The PDK used here is ASAP7 with modified .lib files: the timing, capacitance and power values were changed, while the .lef, .gds and wire RC files are unchanged. All results below are for the modified .lib, and differ from what the original PDK gives.

**config.mk**
```make
export PLATFORM = asap7
export DESIGN_NAME = maxnet_ctrl
export DESIGN_NICKNAME = d
export VERILOG_FILES = /design/src/rtl/maxnet_pkg.sv /design/src/rtl/maxnet_ctrl_onehot_idx.sv /design/src/rtl/maxnet_ctrl.sv
export SDC_FILE = /design/constraint.sdc
export NUM_CORES = 1
export LEC_CHECK = 0
export BUFFER_PORTS_ARGS = -buffer_cell BUFx2_ASAP7_75t_R
export CORE_MARGIN = 3
export CORE_UTILIZATION = 48
export CORNER = TC
export DETAILED_ROUTE_END_ITERATION = 10
export PLACE_DENSITY = 0.81
export SYNTH_ARGS = -nofsm -noshare
export SYNTH_HDL_FRONTEND = slang
export SYNTH_HIERARCHICAL = 1
export SYNTH_MINIMUM_KEEP_SIZE = 0
export SYNTH_SLANG_ARGS = --single-unit
export TC_NLDM_LIB_FILES = /design/modified/asap7sc7p5t_AO_RVT_TT_nldm_211120.lib /design/modified/asap7sc7p5t_INVBUF_RVT_TT_nldm_220122.lib /design/modified/asap7sc7p5t_OA_RVT_TT_nldm_211120.lib /design/modified/asap7sc7p5t_SIMPLE_RVT_TT_nldm_211120.lib /design/modified/asap7sc7p5t_SEQ_RVT_TT_nldm_220123.lib
```
**constraint.sdc**
```tcl
# times in ps, capacitances in fF
create_clock -name clk -period 140 [get_ports clk]
set_input_delay 35 -clock clk [delete_from_list [all_inputs] [get_ports clk]]
set_output_delay 35 -clock clk [all_outputs]
set_load 0.5 [all_outputs]
```
**src/rtl/maxnet_pkg.sv**
```systemverilog
// Shared types and constants for the 4-neuron MAXNET sequencing controller.
// Used by the controller top and by its one-hot index decoder.
package maxnet_pkg;

    localparam int NUM_NEURONS = 4;

    typedef enum logic [2:0] {
        ST_IDLE   = 3'd0,
        ST_LOAD   = 3'd1,
        ST_CHECK  = 3'd2,
        ST_SUM    = 3'd3,
        ST_UPDATE = 3'd4,
        ST_DONE   = 3'd5
    } state_e;

    localparam logic [NUM_NEURONS-1:0] SEL_N0 = 4'b0001;
    localparam logic [NUM_NEURONS-1:0] SEL_N1 = 4'b0010;
    localparam logic [NUM_NEURONS-1:0] SEL_N2 = 4'b0100;
    localparam logic [NUM_NEURONS-1:0] SEL_N3 = 4'b1000;

    localparam logic [1:0] SLOT_LAST = 2'd3;

    function automatic logic [NUM_NEURONS-1:0] slot_sel(
        input logic [1:0] slot
    );
        logic [NUM_NEURONS-1:0] sel;
        sel = SEL_N0;
        case (slot)
            2'd0: sel = SEL_N0;
            2'd1: sel = SEL_N1;
            2'd2: sel = SEL_N2;
            2'd3: sel = SEL_N3;
            default: sel = SEL_N0;
        endcase
        return sel;
    endfunction

endpackage

```
**src/rtl/maxnet_ctrl_onehot_idx.sv**
```systemverilog
// One-hot to binary index decoder with an exactly-one-set flag.
// Any vector that is not one-hot yields index 0 and o_one low.
module onehot_idx
    import maxnet_pkg::*;
(
    input  logic [NUM_NEURONS-1:0] i_vec,
    output logic [1:0]             o_idx,
    output logic                   o_one
);

    always_comb begin
        o_idx = 2'd0;
        o_one = 1'b0;
        case (i_vec)
            SEL_N0: begin
                o_idx = 2'd0;
                o_one = 1'b1;
            end
            SEL_N1: begin
                o_idx = 2'd1;
                o_one = 1'b1;
            end
            SEL_N2: begin
                o_idx = 2'd2;
                o_one = 1'b1;
            end
            SEL_N3: begin
                o_idx = 2'd3;
                o_one = 1'b1;
            end
            default: begin
                o_idx = 2'd0;
                o_one = 1'b0;
            end
        endcase
    end

endmodule

```
**src/rtl/maxnet_ctrl.sv**
```systemverilog
// MAXNET controller: load, then CHECK/SUM/UPDATE iterations until one
// neuron survives, all die, or the iteration limit is reached.
module maxnet_ctrl
    import maxnet_pkg::*;
#(
    parameter logic [7:0] MAX_ITER = 8'd100
) (
    input  logic                   clk,
    input  logic                   rst_n,
    input  logic                   start,
    input  logic [NUM_NEURONS-1:0] nz_in,
    output logic                   ld_en,
    output logic [NUM_NEURONS-1:0] mux_sel,
    output logic                   mux_flag,
    output logic                   acc_clr,
    output logic                   acc_en,
    output logic [NUM_NEURONS-1:0] wr_en,
    output logic                   busy,
    output logic                   done,
    output logic [1:0]             winner,
    output logic                   no_winner,
    output logic                   timeout,
    output logic [7:0]             iter_cnt
);

    state_e     r_state;
    state_e     w_next;
    logic [1:0] r_slot;
    logic [7:0] r_iter;
    logic [1:0] r_winner;
    logic       r_no_win;
    logic       r_timeout;

    logic [1:0] w_idx;
    logic       w_one;
    logic       w_zero;
    logic       w_limit;
    logic       w_slot_last;
    logic       w_in_phase;

    onehot_idx u_idx (
        .i_vec (nz_in),
        .o_idx (w_idx),
        .o_one (w_one)
    );

    assign w_zero      = ~|nz_in;
    assign w_limit     = (r_iter == MAX_ITER);
    assign w_slot_last = (r_slot == SLOT_LAST);
    assign w_in_phase  = (r_state == ST_SUM) || (r_state == ST_UPDATE);

    always_ff @(posedge clk or negedge rst_n) begin
        if (!rst_n) begin
            r_state <= ST_IDLE;
        end else begin
            r_state <= w_next;
        end
    end

    always_comb begin
        w_next = r_state;
        unique case (r_state)
            ST_IDLE: begin
                if (start) begin
                    w_next = ST_LOAD;
                end
            end
            ST_LOAD: begin
                w_next = ST_CHECK;
            end
            ST_CHECK: begin
                if (w_one || w_zero || w_limit) begin
                    w_next = ST_DONE;
                end else begin
                    w_next = ST_SUM;
                end
            end
            ST_SUM: begin
                if (w_slot_last) begin
                    w_next = ST_UPDATE;
                end
            end
            ST_UPDATE: begin
                if (w_slot_last) begin
                    w_next = ST_CHECK;
                end
            end
            ST_DONE: begin
                w_next = ST_IDLE;
            end
            default: begin
                w_next = ST_IDLE;
            end
        endcase
    end

    // Slot wraps 3->0 between SUM and UPDATE, so each phase starts at 0.
    always_ff @(posedge clk or negedge rst_n) begin
        if (!rst_n) begin
            r_slot <= 2'd0;
        end else if (w_in_phase && !w_slot_last) begin
            r_slot <= r_slot + 2'd1;
        end else begin
            r_slot <= 2'd0;
        end
    end

    always_ff @(posedge clk or negedge rst_n) begin
        if (!rst_n) begin
            r_iter    <= 8'd0;
            r_winner  <= 2'd0;
            r_no_win  <= 1'b0;
            r_timeout <= 1'b0;
        end else begin
            if ((r_state == ST_IDLE) && start) begin
                r_iter    <= 8'd0;
                r_winner  <= 2'd0;
                r_no_win  <= 1'b0;
                r_timeout <= 1'b0;
            end
            if ((r_state == ST_UPDATE) && w_slot_last
                && (r_iter != 8'hFF)) begin
                r_iter <= r_iter + 8'd1;
            end
            if (r_state == ST_CHECK) begin
                if (w_one) begin
                    r_winner <= w_idx;
                end else if (w_zero) begin
                    r_no_win <= 1'b1;
                end else if (w_limit) begin
                    r_no_win  <= 1'b1;
                    r_timeout <= 1'b1;
                end
            end
        end
    end

    // acc_clr fires on every CHECK; clearing before DONE is harmless.
    always_comb begin
        ld_en    = 1'b0;
        mux_sel  = 4'b0000;
        mux_flag = 1'b0;
        acc_clr  = 1'b0;
        acc_en   = 1'b0;
        wr_en    = 4'b0000;
        done     = 1'b0;
        unique case (r_state)
            ST_IDLE: begin
            end
            ST_LOAD: begin
                ld_en = 1'b1;
            end
            ST_CHECK: begin
                acc_clr = 1'b1;
            end
            ST_SUM: begin
                mux_sel  = slot_sel(r_slot);
                mux_flag = 1'b1;
                acc_en   = 1'b1;
            end
            ST_UPDATE: begin
                mux_sel  = slot_sel(r_slot);
                mux_flag = 1'b1;
                wr_en    = slot_sel(r_slot);
            end
            ST_DONE: begin
                done = 1'b1;
            end
            default: begin
            end
        endcase
    end

    assign busy      = (r_state != ST_IDLE);
    assign winner    = r_winner;
    assign no_winner = r_no_win;
    assign timeout   = r_timeout;
    assign iter_cnt  = r_iter;

endmodule

```
**asap7_excerpts/config.mk**
```make
# Excerpt of asap7/config.mk
# The design's config.mk overrides what is set with ?=.
export DONT_USE_CELLS          = *x1p*_ASAP7* *xp*_ASAP7*
export DONT_USE_CELLS          += SDF* ICG*
export PLACE_DENSITY ?= 0.60
export MIN_ROUTING_LAYER       ?= M2
export MIN_CLK_ROUTING_LAYER   ?= M4
export MAX_ROUTING_LAYER       ?= M7
```
**asap7_excerpts/tech.lef**
```lef
# Excerpt of asap7/lef/asap7_tech_1x_201209.lef
LAYER M1
  TYPE ROUTING ;
  DIRECTION VERTICAL ;
  PITCH 0.036 ;
  WIDTH 0.018 ;
END M1
LAYER M2
  TYPE ROUTING ;
  DIRECTION HORIZONTAL ;
  WIDTH 0.018 ;
  PITCH 0.045 0.036 ;
END M2
LAYER M3
  TYPE ROUTING ;
  DIRECTION VERTICAL ;
  PITCH 0.036 ;
  WIDTH 0.018 ;
END M3
LAYER M4
  TYPE ROUTING ;
  DIRECTION HORIZONTAL ;
  PITCH 0.048 ;
  WIDTH 0.024 ;
END M4
LAYER M5
  TYPE ROUTING ;
  DIRECTION VERTICAL ;
  PITCH 0.048 ;
  WIDTH 0.024 ;
END M5
LAYER M6
  TYPE ROUTING ;
  DIRECTION HORIZONTAL ;
  PITCH 0.064 ;
  WIDTH 0.032 ;
END M6
LAYER M7
  TYPE ROUTING ;
  DIRECTION VERTICAL ;
  PITCH 0.064 ;
  WIDTH 0.032 ;
  TYPE ROUTING ;
  DIRECTION VERTICAL ;
END M7
# Excerpt of asap7/lef/asap7sc7p5t_28_R_1x_220121a.lef
SITE asap7sc7p5t
  CLASS CORE ;
  SIZE 0.054 BY 0.270 ;
END asap7sc7p5t
```
**asap7_excerpts/setRC.tcl**
```tcl
# Excerpt of asap7/setRC.tcl
# kohm/um and fF/um, for estimates until the routed wires are extracted.
set_layer_rc -layer M2 -resistance 4.62311E-02 -capacitance 1.84542E-01
set_layer_rc -layer M3 -resistance 3.63251E-02 -capacitance 1.53955E-01
set_layer_rc -layer M4 -resistance 2.03083E-02 -capacitance 1.89434E-01
set_layer_rc -layer M5 -resistance 1.93005E-02 -capacitance 1.71593E-01
set_layer_rc -layer M6 -resistance 1.18619E-02 -capacitance 1.76146E-01
set_layer_rc -layer M7 -resistance 1.25311E-02 -capacitance 1.47030E-01
set_wire_rc -signal -resistance 3.23151E-02 -capacitance 1.73323E-01
set_wire_rc -clock -resistance 5.13971E-02 -capacitance 1.44549E-01
```
**asap7_excerpts/modified/cells.lib**
```liberty
/* Modified .lib (not the original ASAP7 values) */
/* An excerpt, not the whole library; the values are the modified ones that the flow read. It holds,
   for a selection of cell families, the type with the most instances after synthesis of the first
   run. It also covers part of the worst setup path after synthesis of the first run. Delay tables
   are given for some arcs of that path, cut to the rows and columns near its slews and loads.
   Further tables are examples, with their first few index points only. Units and nominal
   conditions, the same in each file, are given once. Everything else is left out. */
/* /design/modified/asap7sc7p5t_AO_RVT_TT_nldm_211120.lib (modified) */
library (asap7sc7p5t_AO_RVT_TT_nldm_211120) {
  delay_model : table_lookup;
  capacitive_load_unit (1,ff);
  leakage_power_unit : "1pW";
  time_unit : "1ps";
  voltage_unit : "1V";
  input_threshold_pct_fall : 50;
  input_threshold_pct_rise : 50;
  nom_voltage : 0.7;
  output_threshold_pct_fall : 50;
  output_threshold_pct_rise : 50;
  slew_lower_threshold_pct_fall : 10;
  slew_lower_threshold_pct_rise : 10;
  slew_upper_threshold_pct_fall : 90;
  slew_upper_threshold_pct_rise : 90;
  lu_table_template (delay_template_7x7_x1) {
    variable_1 : input_net_transition;
    variable_2 : total_output_net_capacitance;
  }
  cell (AO21x1_ASAP7_75t_R) {
    area : 0.08748;
    leakage_power () {
      value : 269.359;
    }
    pin (Y) {
      direction : output;
      function : "(A1 * A2) + (B)";
      max_capacitance : 46.08;
      timing () {
        related_pin : "A1";
        timing_sense : positive_unate;
        timing_type : combinational;
        cell_rise (delay_template_7x7_x1) {
          index_1 ("5, 10");
          index_2 ("0.72, 1.44");
          values ( \
            "13.2945, 15.9039", \
            "14.1779, 16.786" \
          );
        }
      }
    }
    pin (A1) {
      direction : input;
      capacitance : 0.550465;
      rise_capacitance : 0.550465;
      fall_capacitance : 0.542004;
    }
    pin (A2) {
      direction : input;
      capacitance : 0.56432;
      rise_capacitance : 0.56432;
      fall_capacitance : 0.563914;
    }
    pin (B) {
      direction : input;
      capacitance : 0.56503;
      rise_capacitance : 0.558865;
      fall_capacitance : 0.56503;
    }
  }
}
/* /design/modified/asap7sc7p5t_INVBUF_RVT_TT_nldm_220122.lib (modified) */
library (asap7sc7p5t_INVBUF_RVT_TT_nldm_211120) {
  lu_table_template (delay_template_7x7_x1) {
    variable_1 : input_net_transition;
    variable_2 : total_output_net_capacitance;
  }
  power_lut_template (power_template_7x7_x1) {
    variable_1 : input_transition_time;
    variable_2 : total_output_net_capacitance;
  }
  cell (BUFx2_ASAP7_75t_R) {
    area : 0.0729;
    leakage_power () {
      value : 181.447;
    }
    pin (Y) {
      direction : output;
      function : "A";
      max_capacitance : 92.16;
      timing () {
        related_pin : "A";
        timing_sense : positive_unate;
        timing_type : combinational;
        cell_rise (delay_template_7x7_x1) {
          index_1 ("5, 10, 20");
          index_2 ("1.44, 2.88, 5.76, 11.52");
          values ( \
            "11.3118, 13.5265, 17.5174, 25.1578", \
            "12.4992, 14.6674, 18.7314, 26.3263", \
            "14.6571, 16.8399, 20.8132, 28.4063" \
          );
        }
      }
    }
    pin (A) {
      direction : input;
      capacitance : 0.619764;
      rise_capacitance : 0.619764;
      fall_capacitance : 0.619707;
    }
  }
  cell (INVx1_ASAP7_75t_R) {
    area : 0.04374;
    leakage_power () {
      value : 89.5279;
    }
    pin (Y) {
      direction : output;
      function : "!A";
      max_capacitance : 46.08;
      timing () {
        related_pin : "A";
        timing_sense : negative_unate;
        timing_type : combinational;
        cell_rise (delay_template_7x7_x1) {
          index_1 ("10, 20, 40");
          index_2 ("0.72, 1.44, 2.88");
          values ( \
            "5.3936, 7.20186, 10.734", \
            "7.18778, 9.46653, 13.1221", \
            "9.72774, 12.8331, 17.5064" \
          );
        }
      }
      internal_power () {
        related_pin : "A";
        rise_power (power_template_7x7_x1) {
          index_1 ("5, 10, 20");
          index_2 ("0.72, 1.44, 2.88");
          values ( \
            "0.105771, 0.108539, 0.110408", \
            "0.101126, 0.103737, 0.104537", \
            "0.0994975, 0.101148, 0.104429" \
          );
        }
      }
    }
    pin (A) {
      direction : input;
      capacitance : 0.712917;
      rise_capacitance : 0.712917;
      fall_capacitance : 0.712594;
    }
  }
}
/* /design/modified/asap7sc7p5t_OA_RVT_TT_nldm_211120.lib (modified) */
library (asap7sc7p5t_OA_RVT_TT_nldm_211120) {
  lu_table_template (delay_template_7x7_x1) {
    variable_1 : input_net_transition;
    variable_2 : total_output_net_capacitance;
  }
  cell (OA211x2_ASAP7_75t_R) {
    area : 0.11664;
    leakage_power () {
      value : 327.983;
    }
    pin (Y) {
      direction : output;
      function : "(A1 * B * C) + (A2 * B * C)";
      max_capacitance : 92.16;
      timing () {
        related_pin : "A1";
        timing_sense : positive_unate;
        timing_type : combinational;
        cell_rise (delay_template_7x7_x1) {
          index_1 ("5, 10");
          index_2 ("1.44, 2.88, 5.76");
          values ( \
            "15.6295, 18.1169, 22.2698", \
            "16.4666, 18.9571, 23.1051" \
          );
        }
      }
    }
    pin (A1) {
      direction : input;
      capacitance : 0.580829;
      rise_capacitance : 0.574916;
      fall_capacitance : 0.580829;
    }
    pin (A2) {
      direction : input;
      capacitance : 0.615121;
      rise_capacitance : 0.614815;
      fall_capacitance : 0.615121;
    }
    pin (B) {
      direction : input;
      capacitance : 0.468636;
      rise_capacitance : 0.468636;
      fall_capacitance : 0.461183;
    }
    pin (C) {
      direction : input;
      capacitance : 0.4813;
      rise_capacitance : 0.4813;
      fall_capacitance : 0.471069;
    }
  }
}
/* /design/modified/asap7sc7p5t_SIMPLE_RVT_TT_nldm_211120.lib (modified) */
library (asap7sc7p5t_SIMPLE_RVT_TT_nldm_211120) {
  lu_table_template (delay_template_7x7_x1) {
    variable_1 : input_net_transition;
    variable_2 : total_output_net_capacitance;
  }
  power_lut_template (power_template_7x7_x1) {
    variable_1 : input_transition_time;
    variable_2 : total_output_net_capacitance;
  }
  cell (AND3x1_ASAP7_75t_R) {
    area : 0.08748;
    leakage_power () {
      value : 155.17;
    }
    pin (Y) {
      direction : output;
      function : "(A * B * C)";
      max_capacitance : 46.08;
      timing () {
        related_pin : "C";
        timing_sense : positive_unate;
        timing_type : combinational;
        cell_rise (delay_template_7x7_x1) {
          index_1 ("10, 20");
          index_2 ("0.72, 1.44");
          values ( \
            "17.9705, 20.7398", \
            "19.2665, 22.0285" \
          );
        }
      }
      internal_power () {
        related_pin : "C";
        rise_power (power_template_7x7_x1) {
          index_1 ("5, 10, 20");
          index_2 ("0.72, 1.44");
          values ( \
            "0.0894193, 0.0933199", \
            "0.0864788, 0.0902007", \
            "0.0821438, 0.0855207" \
          );
        }
      }
    }
    pin (A) {
      direction : input;
      capacitance : 0.507189;
      rise_capacitance : 0.506628;
      fall_capacitance : 0.507189;
    }
    pin (B) {
      direction : input;
      capacitance : 0.475593;
      rise_capacitance : 0.475593;
      fall_capacitance : 0.465347;
    }
    pin (C) {
      direction : input;
      capacitance : 0.474969;
      rise_capacitance : 0.474969;
      fall_capacitance : 0.463778;
    }
  }
  cell (NAND2x1_ASAP7_75t_R) {
    area : 0.08748;
    leakage_power () {
      value : 166.961;
    }
    pin (Y) {
      direction : output;
      function : "(!A) + (!B)";
      max_capacitance : 46.08;
      timing () {
        related_pin : "A";
        timing_sense : negative_unate;
        timing_type : combinational;
        cell_rise (delay_template_7x7_x1) {
          index_1 ("5, 10");
          index_2 ("0.72, 1.44, 2.88");
          values ( \
            "9.33939, 12.0072, 17.2105", \
            "10.8833, 13.6386, 18.8246" \
          );
        }
      }
    }
    pin (A) {
      direction : input;
      capacitance : 1.21793;
      rise_capacitance : 1.21793;
      fall_capacitance : 1.17338;
    }
    pin (B) {
      direction : input;
      capacitance : 1.21811;
      rise_capacitance : 1.21628;
      fall_capacitance : 1.21811;
    }
  }
  cell (NOR2x1_ASAP7_75t_R) {
    area : 0.08748;
    leakage_power () {
      value : 221.57;
    }
    pin (Y) {
      direction : output;
      function : "(!A * !B)";
      max_capacitance : 46.08;
      timing () {
        related_pin : "A";
        timing_sense : negative_unate;
        timing_type : combinational;
        cell_rise (delay_template_7x7_x1) {
          index_1 ("5, 10, 20");
          index_2 ("0.72, 1.44, 2.88");
          values ( \
            "7.02708, 9.15136, 13.3362", \
            "8.16553, 10.3066, 14.5132", \
            "9.97305, 12.3555, 16.5847" \
          );
        }
      }
    }
    pin (A) {
      direction : input;
      capacitance : 0.931265;
      rise_capacitance : 0.896281;
      fall_capacitance : 0.931265;
    }
    pin (B) {
      direction : input;
      capacitance : 0.945977;
      rise_capacitance : 0.945977;
      fall_capacitance : 0.94368;
    }
  }
  cell (OR2x2_ASAP7_75t_R) {
    area : 0.08748;
    pin (Y) {
      direction : output;
      function : "(A) + (B)";
      max_capacitance : 92.16;
      timing () {
        related_pin : "A";
        timing_sense : positive_unate;
        timing_type : combinational;
        cell_rise (delay_template_7x7_x1) {
          index_1 ("5, 10");
          index_2 ("1.44, 2.88");
          values ( \
            "11.7748, 13.9218", \
            "12.8975, 15.0547" \
          );
        }
      }
    }
    pin (A) {
      direction : input;
      capacitance : 0.481381;
      rise_capacitance : 0.470685;
      fall_capacitance : 0.481381;
    }
    pin (B) {
      direction : input;
      capacitance : 0.494726;
      rise_capacitance : 0.494726;
      fall_capacitance : 0.493581;
    }
  }
  cell (OR4x1_ASAP7_75t_R) {
    area : 0.10206;
    leakage_power () {
      value : 174.989;
    }
    pin (Y) {
      direction : output;
      function : "(A) + (B) + (C) + (D)";
      max_capacitance : 46.08;
    }
    pin (A) {
      direction : input;
      capacitance : 0.566366;
      rise_capacitance : 0.566366;
      fall_capacitance : 0.562873;
    }
    pin (B) {
      direction : input;
      capacitance : 0.524262;
      rise_capacitance : 0.51402;
      fall_capacitance : 0.524262;
    }
    pin (C) {
      direction : input;
      capacitance : 0.520388;
      rise_capacitance : 0.510178;
      fall_capacitance : 0.520388;
    }
    pin (D) {
      direction : input;
      capacitance : 0.53887;
      rise_capacitance : 0.527052;
      fall_capacitance : 0.53887;
    }
  }
  cell (TIEHIx1_ASAP7_75t_R) {
    area : 0.04374;
    leakage_power () {
      value : 2.50774;
    }
    pin (H) {
      direction : output;
      function : "1";
    }
  }
  cell (XNOR2x1_ASAP7_75t_R) {
    area : 0.17496;
    leakage_power () {
      value : 443.785;
    }
    pin (Y) {
      direction : output;
      function : "(A * B) + (!A * !B)";
      max_capacitance : 46.08;
      timing () {
        related_pin : "A";
        timing_sense : positive_unate;
        timing_type : combinational;
        when : "B";
        cell_rise (delay_template_7x7_x1) {
          index_1 ("5, 10, 20");
          index_2 ("0.72, 1.44");
          values ( \
            "18.6791, 20.7848", \
            "20.0702, 22.0833", \
            "23.1038, 25.1068" \
          );
        }
      }
    }
    pin (A) {
      direction : input;
      capacitance : 1.83867;
      rise_capacitance : 1.7985;
      fall_capacitance : 1.83867;
    }
    pin (B) {
      direction : input;
      capacitance : 1.83478;
      rise_capacitance : 1.82158;
      fall_capacitance : 1.83478;
    }
  }
}
/* /design/modified/asap7sc7p5t_SEQ_RVT_TT_nldm_220123.lib (modified) */
library (asap7sc7p5t_SEQ_RVT_TT_nldm_220123) {
  lu_table_template (delay_template_7x7) {
    variable_1 : input_net_transition;
    variable_2 : total_output_net_capacitance;
  }
  power_lut_template (passive_power_template_7x1) {
    variable_1 : input_transition_time;
  }
  cell (DFFASRHQNx1_ASAP7_75t_R) {
    area : 0.37908;
    leakage_power () {
      value : 807.954;
    }
    pin (QN) {
      direction : output;
      function : "IQN";
      max_capacitance : 46.08;
      timing () {
        related_pin : "CLK";
        timing_sense : non_unate;
        timing_type : rising_edge;
        cell_fall (delay_template_7x7) {
          index_1 ("5, 10");
          index_2 ("2.88, 5.76, 11.52");
          values ( \
            "36.2967, 43.5485, 55.2204", \
            "37.2305, 44.4822, 56.1568" \
          );
        }
      }
    }
    pin (CLK) {
      direction : input;
      capacitance : 0.592511;
      rise_capacitance : 0.592511;
      fall_capacitance : 0.590203;
      internal_power () {
        when : "(!D * !RESETN * !SETN * !QN)";
        rise_power (passive_power_template_7x1) {
          index_1 ("5, 10, 20");
          values ( \
            "0.210941, 0.208645, 0.20479" \
          );
        }
      }
    }
    pin (D) {
      direction : input;
      capacitance : 0.718949;
      rise_capacitance : 0.718949;
      fall_capacitance : 0.715206;
    }
    pin (RESETN) {
      direction : input;
      capacitance : 0.946931;
      rise_capacitance : 0.946931;
      fall_capacitance : 0.943775;
    }
    pin (SETN) {
      direction : input;
      capacitance : 1.3817;
      rise_capacitance : 1.37887;
      fall_capacitance : 1.3817;
    }
    ff (IQN,IQNN) {
      clear : "!SETN";
      clocked_on : "CLK";
      next_state : "!D";
      preset : "!RESETN";
    }
  }
}
```
(results with the modified .lib)
# After elaboration in Yosys (flattened, before gate mapping)
# Cells that the tools add are included.
[classes]
add_sub_neg = 2
eq_ne = 17
n_mux = 31
reduce_logical = 17
[op_table]
columns = ["cell", "count"]
rows = [
  ["2-to-1 mux 1 bit", 16],
  ["2-to-1 mux 8 bit", 2],
  ["case mux 4 bit (4 select lines)", 1],
  ["case mux 3 bit (5 select lines)", 1],
  ["2-to-1 mux 3 bit", 4],
  ["adder 8 x 1 -> 8 bit (second input constant)", 1],
  ["equality test 8 x 7 -> 1 bit (second input constant)", 1],
  ["2-to-1 mux 2 bit", 4],
  ["2-to-1 mux 4 bit", 2],
  ["!= test 8 bit (second input constant)", 1],
  ["OR reduction 4 bit", 2],
  ["equality test 3 x 2 -> 1 bit (second input constant)", 2],
  ["equality test 3 bit (second input constant)", 2],
  ["!= test 2 bit (second input constant)", 3],
  ["case mux 2 bit (3 select lines)", 1],
  ["equality test 2 bit (second input constant)", 2],
  ["equality test 4 x 1 -> 1 bit (second input constant)", 1],
  ["equality test 4 x 2 -> 1 bit (second input constant)", 1],
  ["equality test 4 x 3 -> 1 bit (second input constant)", 1],
  ["equality test 4 bit (second input constant)", 1],
  ["logical AND 1 bit", 4],
  ["equality test 3 x 1 -> 1 bit (second input constant)", 1],
  ["logical NOT 3 bit", 1],
  ["logical OR 1 bit", 3],
  ["8 further kinds", 9],
]
[word_totals]
register_bits = 17
word_cells = 73

# Depth between registers and ports, before layout
# Gate-level depths: netlist of the first run.
[depth]
ltp_word = 7
ltp_mapped = 7
ltp_nobuf = 7

# By module
# The synthesis of the first run kept the hierarchy.
[by_module_without_submodules]
columns = ["module", "instances", "cells_per_inst", "area_per_inst_um2", "seq_area_each_um2"]
rows = [
  ["maxnet_ctrl", 1, 122, 15.601, 6.444],
  ["onehot_idx", 1, 11, 1.196, 0.000],
]

# Worst setup path before layout of the first run
# Ideal clock, no wire load.
[synth_path]
path_kind = "register to output"
startpoint = "register r_state[0]"
endpoint = "output port mux_sel[0]"
t_arrival_ps = 125.1
t_required_ps = 105.0
path_slack_ps = -20.1
path_stages_with_launch = 7
path_buffers = 2
cell_sequence = "DFFASRHQNx1 -> INVx1 -> AND3x1 -> BUFx2 -> OR2x2 -> BUFx2 -> AND3x1"
[synth_via]
elab_chain_len = 3
[synth_rtl]
columns = ["item", "line_no", "text"]
rows = [
  ["start: declaration", "maxnet_ctrl.sv:26", "state_e r_state;"],
  ["start signal: assignment", "maxnet_ctrl.sv:56", "r_state <= w_next;"],
  ["equality test 3 x 2 -> 1 bit / equality test 3 bit (equally long branches)", "maxnet_ctrl.sv:147", "unique case (r_state)"],
  ["OR reduction 2 bit (no source line) (*)", "-", ""],
  ["2-to-1 mux 4 bit (*)", "-", ""],
  ["end: declaration", "maxnet_ctrl.sv:13", "output logic [NUM_NEURONS-1:0] mux_sel,"],
]
# Every way passes the cells marked *; elsewhere a longest branch is shown, timed or not.

# Final worst setup path of the first run
[layout_path]
startpoint = "register r_state[1]"
endpoint = "output port mux_sel[0]"
# The elaborated chain is that of the path after synthesis.

# The excerpt's cells in the synthesized netlist of the first run
[synth_cell_usage]
columns = ["cell", "count", "area_um2"]
rows = [
  ["INVx1", 25, 1.094],
  ["DFFASRHQNx1", 17, 6.444],
  ["AND3x1", 14, 1.225],
  ["AO21x1", 10, 0.875],
  ["OR4x1", 5, 0.510],
  ["NAND2x1", 5, 0.437],
  ["NOR2x1", 5, 0.437],
  ["BUFx2", 4, 0.292],
  ["OR2x2", 3, 0.262],
  ["XNOR2x1", 2, 0.350],
  ["OA211x2", 2, 0.233],
  ["TIEHIx1", 1, 0.044],
  ["other types (17)", 40, 4.593],
  ["all cells", 133, 16.796],
]

# Cell delays on the worst setup path before layout of the first run
# Ideal clock, no wire load.
[synth_launch]
path_kind = "register to output"
launch_clk_at_ps = 0.0
[synth_arcs]
columns = ["cell", "arc", "edges", "input_slew_ps", "fanout", "load_cap_fF", "cell_delay_ps", "out_arrival_ps"]
rows = [
  ["DFFASRHQNx1", "CLK to QN", "rise to fall", 0.0, 8, 4.92, 40.5, 40.5],
  ["INVx1", "A to Y", "fall to rise", 27.6, 4, 1.90, 12.0, 52.5],
  ["AND3x1", "C to Y", "rise to rise", 14.5, 1, 0.62, 18.2, 70.7],
  ["BUFx2", "A to Y", "rise to rise", 8.9, 3, 1.37, 12.1, 82.8],
  ["OR2x2", "A to Y", "rise to rise", 6.9, 1, 0.62, 11.0, 93.8],
  ["BUFx2", "A to Y", "rise to rise", 4.9, 7, 3.21, 14.0, 107.8],
  ["AND3x1", "C to Y", "rise to rise", 11.9, 1, 0.50, 17.4, 125.1],
]
[synth_path_end]
t_arrival_ps = 125.1
t_required_ps = 105.0
path_slack_ps = -20.1

(results with the modified .lib)
==> results of run 1 <==
[cells in the mapped netlist, types with 2 or more instances]
master,number
AND2x2,9
AND3x1,14
AND4x1,3
AND5x1,2
AO21x1,10
AO32x1,6
AO32x2,2
AOI21x1,2
BUFx2,4
BUFx3,3
DFFASRHQNx1,17
INVx1,25
NAND2x1,5
NOR2x1,5
OA211x2,2
OA21x2,2
OR2x2,3
OR3x1,3
OR4x1,5
XNOR2x1,2
[per-layer routing]
layer,vias up,share of wire (%),global-route usage [%]
M1,618,-,-
M2,895,31,7.69
M3,103,54,9.96
M4,21,11,2.15
M5,0,4.1,1.31
M6,0,0,0
M7,-,0,0
[through the flow]
step	utilization, %	power, W	TNS [ps]
2_1_floorplan	-	0.000348	-124
3_3_place_gp	68.9	0.000446	-159
3_5_place_dp	68.9	0.000453	-202
4_1_cts	78.1	0.000621	-556
5_1_grt	81.9	0.000715	-777
6_report	81.9	0.000691	-653
[where the power goes]
part           internal, W  total (W)  switching (W)
sequential       0.0000996   0.000113      0.0000134
clock            0.0000247  0.0000812      0.0000565
combinational     0.000286   0.000496       0.000211
[state kept, by name (all words and copies together) (netlist names)]
| signal | flops |
|---|---|
| r_slot | 2 |
| timeout | 1 |
| winner | 2 |
| no_winner | 1 |
| iter_cnt | 8 |
| r_state | 3 |
[area by class of cell]
cell class              count  share of cell area, %
clock buffers               4                   1.07
inverters                  25                   4.37
multi-input cells          82                   34.5
flip-flops and latches     17                   23.6
well taps                  42                   4.48
tie cells                  17                   2.72
repair buffers             81                   29.3
[final timing paths]
kind | end | slack (ps) | cells past startpoint | from
worst min-delay path | r_slot[1] | 15 | 1 | rst_n
worst max-delay path | mux_sel[0] | -40 | 5 | r_state[1]
max in group asynchronous | timeout | 110 | 1 | rst_n
worst min register to register | no_winner | 41 | 2 | no_winner
min in group clk | no_winner | 34 | 3 | start
worst max register to register | iter_cnt[0] | -20 | 8 | r_state[2]
[cell families (layout without fill, tap and decap cells)]
logic type,count (synthesis),in the layout
xor+xnor,4,4
simple gates,53,53
compound gates,25,25
flops,17,17
other cells,1,17
buf+inv,33,110
[critical path, stage by stage (launching register included)]
cell         delay (ps)
DFFASRHQNx1          35
BUFx3                14
AND3x1               19
OR2x2                15
AND3x1               18
BUFx3                11
[timing repair]
item / CTS / global route
setup buffers: 16 / 9
resized for setup: 45 / 17
pin swaps: 28 / 9
endpoints found under the setup margin: 28 / 34
==> impl_results.md, run 1 <==
- Vias: between 1.5k and 2k
- Worst skew pair latency: between 30 and 40 ps
- Hold Buf Count CTS: 0
- GP Congestion: 0.500
- Largest net degree at the start of global routing: 18
- Min Tclk post-route: 180 ps
- Multi-input logic area: 9.42 sq um
- Slew Limit Fails: 0
- Post-synthesis compound-gate area fraction: about 16%
- Adder-Cell Fraction of Synth Area: 0%
- Area contributors post-synth: DFFASRHQNx1, AND3x1, INVx1, AO21x1, AND2x2
- Post-synth top area share: between 30% and 40%
- Critical path class: flip-flop to output pin
- Seq. cell area: ~6.4 sq um
- Placed inst area: 23.0 sq um
- Row Count: 21
- Share of post-route cells with drive strength above 1: 54.0%
- Reg clk slew, reported paths: 25 ps
- DR DRC count: 0
- Layout Cells excl Fill: around 270
- Fraction of registers with async set/reset: between 90% and 100%
- Syn avg cell area: between 0.1 and 0.15 sq um
- Outcome: finished with violations
- Clock tree buffer depth: 2
- Post-synthesis sequential area ratio: a little under two fifths
- Achievable frequency: around 5.6 GHz
- Warnings from Yosys: 33
- Failing checks: setup timing
- CTS Buf Count: 3
- Commonest non-fill, non-tap cell in the layout: BUFx3
- Grt total ovfl: 0
- WHS: about 15 ps
- Total global routing track utilization: 4.38%
- Initial DRC count: 49
- First-pass GRT wire length: roughly 790 um
- Final-stage net count: 234
- Placed cell count: ~240
- Seq cells post-synth: 17
- Root buffer selected by CTS: BUFx2
- ANT nets after route: 0
- Final setup margin: -39.7 ps
- Distinct cells, synth: 29
- Leakage power: 47.5 nW
- Initial Util: slightly above 50%
- DP HPWL: 362 um
- H-tree depth: 1
- Post-Syn Area: ~17 sq um
- Main combinational cell family by area after synthesis: simple AND/OR/NAND/NOR gates
- Pwr/cell area: between 20000 and 30000 nW/um^2
- Hold WC Path Type: input port to asynchronous set/reset pin
- Critical Path AT: between 100 and 150 ps
- Required time of the critical path: 105 ps
- Ant. Diodes: 0
- Wire length on M2: 167 um
- Area grow syn2layout: 62.8%
- Number of port buffers: 32
- Fin area: around 27 sq um
- Setup crit end kind: output pin
- Final WL: between 500 and 600 um
- Sinks on the clock net: 17
- Yosys top cell by area: DFFASRHQNx1
- Setup Skew: 3.03 ps
- Detail Route M4 WL: 58 um
- First drt pass iteration count: 3
- Die Area: about 140 sq um
- Worst-path fanout max: 5
- Area share of and/or/nand/nor cells after synthesis: ~31%
- Drt wl/cell: 2.00 um
- Setup crit start kind: flip-flop
- Number of global-route vias before repair: around 1.6k
- Post-Syn Instances: approximately 130
- Final setup fails: 29
- Ports: 33
- Worst slew margin: about four fifths
- DR WL M3: about 290 um
- XOR/XNOR share of the synthesized area: around 4%
- RSZ-0062 raised after global routing: true
- Peak VDD IR: between 20000 and 25000 uV
- Least-Margin Pin Slew: 64.4 ps
- Routed vias/inst: ~6.1
- Commonest cells after routing, fill and taps aside: BUFx3, BUFx2, INVx1
- Dominant synthesized flop cell: DFFASRHQNx1
- Core ar.: 33.4 sq um
- Max_cap viols: 0
- Final Cycle Share: 128%
- Chip width: 11.9 um
- Layout fillers: about 140
- Chip height: approximately 12 um
- Fin. Hold Viols: 0
- Post-Place Setup Slack: -35.0 ps
- CTS tree: built
Power figures use the tool's default switching activity.
==> inputs of run 2 (changes only) <==
--- a/config.mk
+++ b/config.mk
@@ -5,12 +5,13 @@
 export SDC_FILE = /design/constraint.sdc
 export NUM_CORES = 1
 export LEC_CHECK = 0
-export BUFFER_PORTS_ARGS = -buffer_cell BUFx2_ASAP7_75t_R
 export CORE_MARGIN = 3
-export CORE_UTILIZATION = 48
+export CORE_UTILIZATION = 55
 export CORNER = TC
 export DETAILED_ROUTE_END_ITERATION = 10
-export PLACE_DENSITY = 0.81
+export DONT_BUFFER_PORTS = 1
+export GPL_TIMING_DRIVEN = 0
+export PLACE_DENSITY = 0.8
 export SYNTH_ARGS = -nofsm -noshare
 export SYNTH_HDL_FRONTEND = slang
 export SYNTH_HIERARCHICAL = 1
(results with the modified .lib)
==> impl_results.md, run 2 (synthesized netlist as in run 1, its figures left out) <==
- Final WL: 475 um
- Crit path from: r_state[2]
- Reg-to-Reg Start: r_state[0]
- DR DRC count: 0
- GP Congestion: 0.489
- Share of post-route cells with drive strength above 1: between 40% and 50%
- Clk network pwr share: between 10% and 20%
- Critical path, cell by cell: BUFx6f > AND3x1 > BUFx3 > OR2x2 > BUFx6f > AND3x1
- Pwr Total: 0.000598 W
- Chip height: around 12 um
- CTS Buf Count: 3
- Power share of the sequential group: a little under a fifth
- P_sw: 0.000254 W
- Chip width: 11.5 um
- Final setup fails: 27
- Placed cell count: approximately 190
- RSZ-0062 raised after global routing: true
- Worst slew margin: 79.7%
- Vias: about 1.4k
- Worst-path fanout max: 7
- Sinks on the clock net: 17
- Leakage power: 37.2 nW
- Core ar.: 28.0 sq um
- Setup crit end kind: output pin
- CP top delay family: simple AND/OR/NAND/NOR gates
- Largest net degree at the start of global routing: 18
- H-tree depth: 1
- Max reg flops: 8
- Drt wl/cell: 2.18 um
- Ant. Diodes: 0
- DP HPWL: between 300 and 400 um
- Fin. Hold Viols: 0
- Least-Margin Pin Slew: ~65 ps
- Required time of the critical path: roughly 110 ps
- P_int: 0.000343 W
- Slew Limit Fails: 0
- Max_cap viols: 0
- Grt total ovfl: 0
- Clock tree buffer depth: 2
- Routed vias/inst: 6.63
- CTS tree: built
- Combinational group share of total power: between 60% and 70%
- First drt pass iteration count: 4
- Commonest cells after routing, fill and taps aside: BUFx3, INVx1, DFFASRHQNx1, TIEHIx1, BUFx6f
- WHS: about 15 ps
- Final Cycle Share: 133%
- Critical Path AT: around 150 ps
- Initial DRC count: 52
- Commonest non-fill, non-tap cell in the layout: BUFx3
- Outcome: finished with violations
- Area grow syn2layout: 36.7%
- Worst path buffer plus inverter count: 3
- Setup crit start kind: flip-flop
- Root buffer selected by CTS: BUFx2
- Peak VDD IR: 22000 uV
- Die Area: roughly 130 sq um
- R2R setup slack: -22 ps
- Worst skew pair latency: around 31 ps
- Min Tclk post-route: 186 ps
- Crit path largest cell delay: ~34 ps
- Switching share of power: a little over two fifths
- Final setup margin: -46.1 ps
- Reg clk slew, reported paths: 25 ps
- Layout Cells excl Fill: roughly 220
- Critical path class: flip-flop to output pin
- Setup Skew: 3.21 ps
- Total global routing track utilization: 4.29%
- Ports: 33
- ANT nets after route: 0
- Hold WC Path Type: input port to asynchronous set/reset pin
- First-pass GRT wire length: roughly 740 um
- Achievable frequency: 5.37 GHz
- Row Count: 19
- Pwr/cell area: approximately 26000 nW/um^2
- Final-stage net count: 188
- Slowest-stage cell, CP: DFFASRHQNx1
- Layout fillers: 122
- Number of global-route vias before repair: roughly 1.4k
- Number of port buffers: 0
- Initial Util: 60.0%
- Failing checks: setup timing
run 2: metrics by stage:
stage / instance area (sq um) / utilization, % / setup WS, ps / setup TNS [ps]
CTS: 22.7 / 81.1 / -44.2 / -589
floorplan: 17.6 / - / -15.2 / -124
global route: 23.0 / 82.1 / -51.5 / -626
global placement: 18.7 / 66.9 / -25.3 / -250
detailed placement: 18.7 / 66.9 / -26.2 / -262
finish: 23.0 / 82.1 / -46.1 / -529
run 2: what timing repair did:
action / CTS / global route
pin swaps: 24 / 8
setup buffers: 24 / 3
cloned: 1 / 0
hold buffers: 1 / 0
gates resized for setup: 26 / 8
endpoints found under the hold margin: 17 / 0
setup endpoints to repair: 25 / 30
run 2: power by group through the flow:
stage | clock network, W | registers, W | logic, W
after global placement | 0 | 0.000124 | 0.000250
after floorplan | 0 | 0.000121 | 0.000227
final | 0.0000794 | 0.000113 | 0.000406
after global routing | 0.0000835 | 0.000114 | 0.000425
after CTS | 0.0000784 | 0.000111 | 0.000386
after detailed placement | 0 | 0.000124 | 0.000252
run 2: final timing paths:
| kind | to | depth (start not counted) |
|---|---|---|
| min reg2reg | winner[1] | 2 |
| min | iter_cnt[1] | 1 |
| min in group clk | iter_cnt[7] | 2 |
| max in group asynchronous | r_state[0] | 1 |
| max | mux_sel[0] | 6 |
| max reg2reg | iter_cnt[5] | 7 |
run 2: cell type report:
class,count,area [sq um],area share (%)
multi-input combinational,82,9.40,41.0
sequential,17,6.44,28.1
timing repair buffer,27,2.81,12.3
inverter,25,1.17,5.08
tap,38,1.11,4.83
buffer,8,0.991,4.32
tie,17,0.744,3.24
clock buffer,4,0.292,1.27
run 2: routing by layer:
metal,track usage [%],part of all wire [%],wire (um),vias up
M1,-,-,-,525
M6,0,0,0,0
M3,8.99,50,236,139
M5,1.67,6.5,31,0
M7,0,0,0,-
M2,7.48,27,130,757
M4,2.78,16,77,25
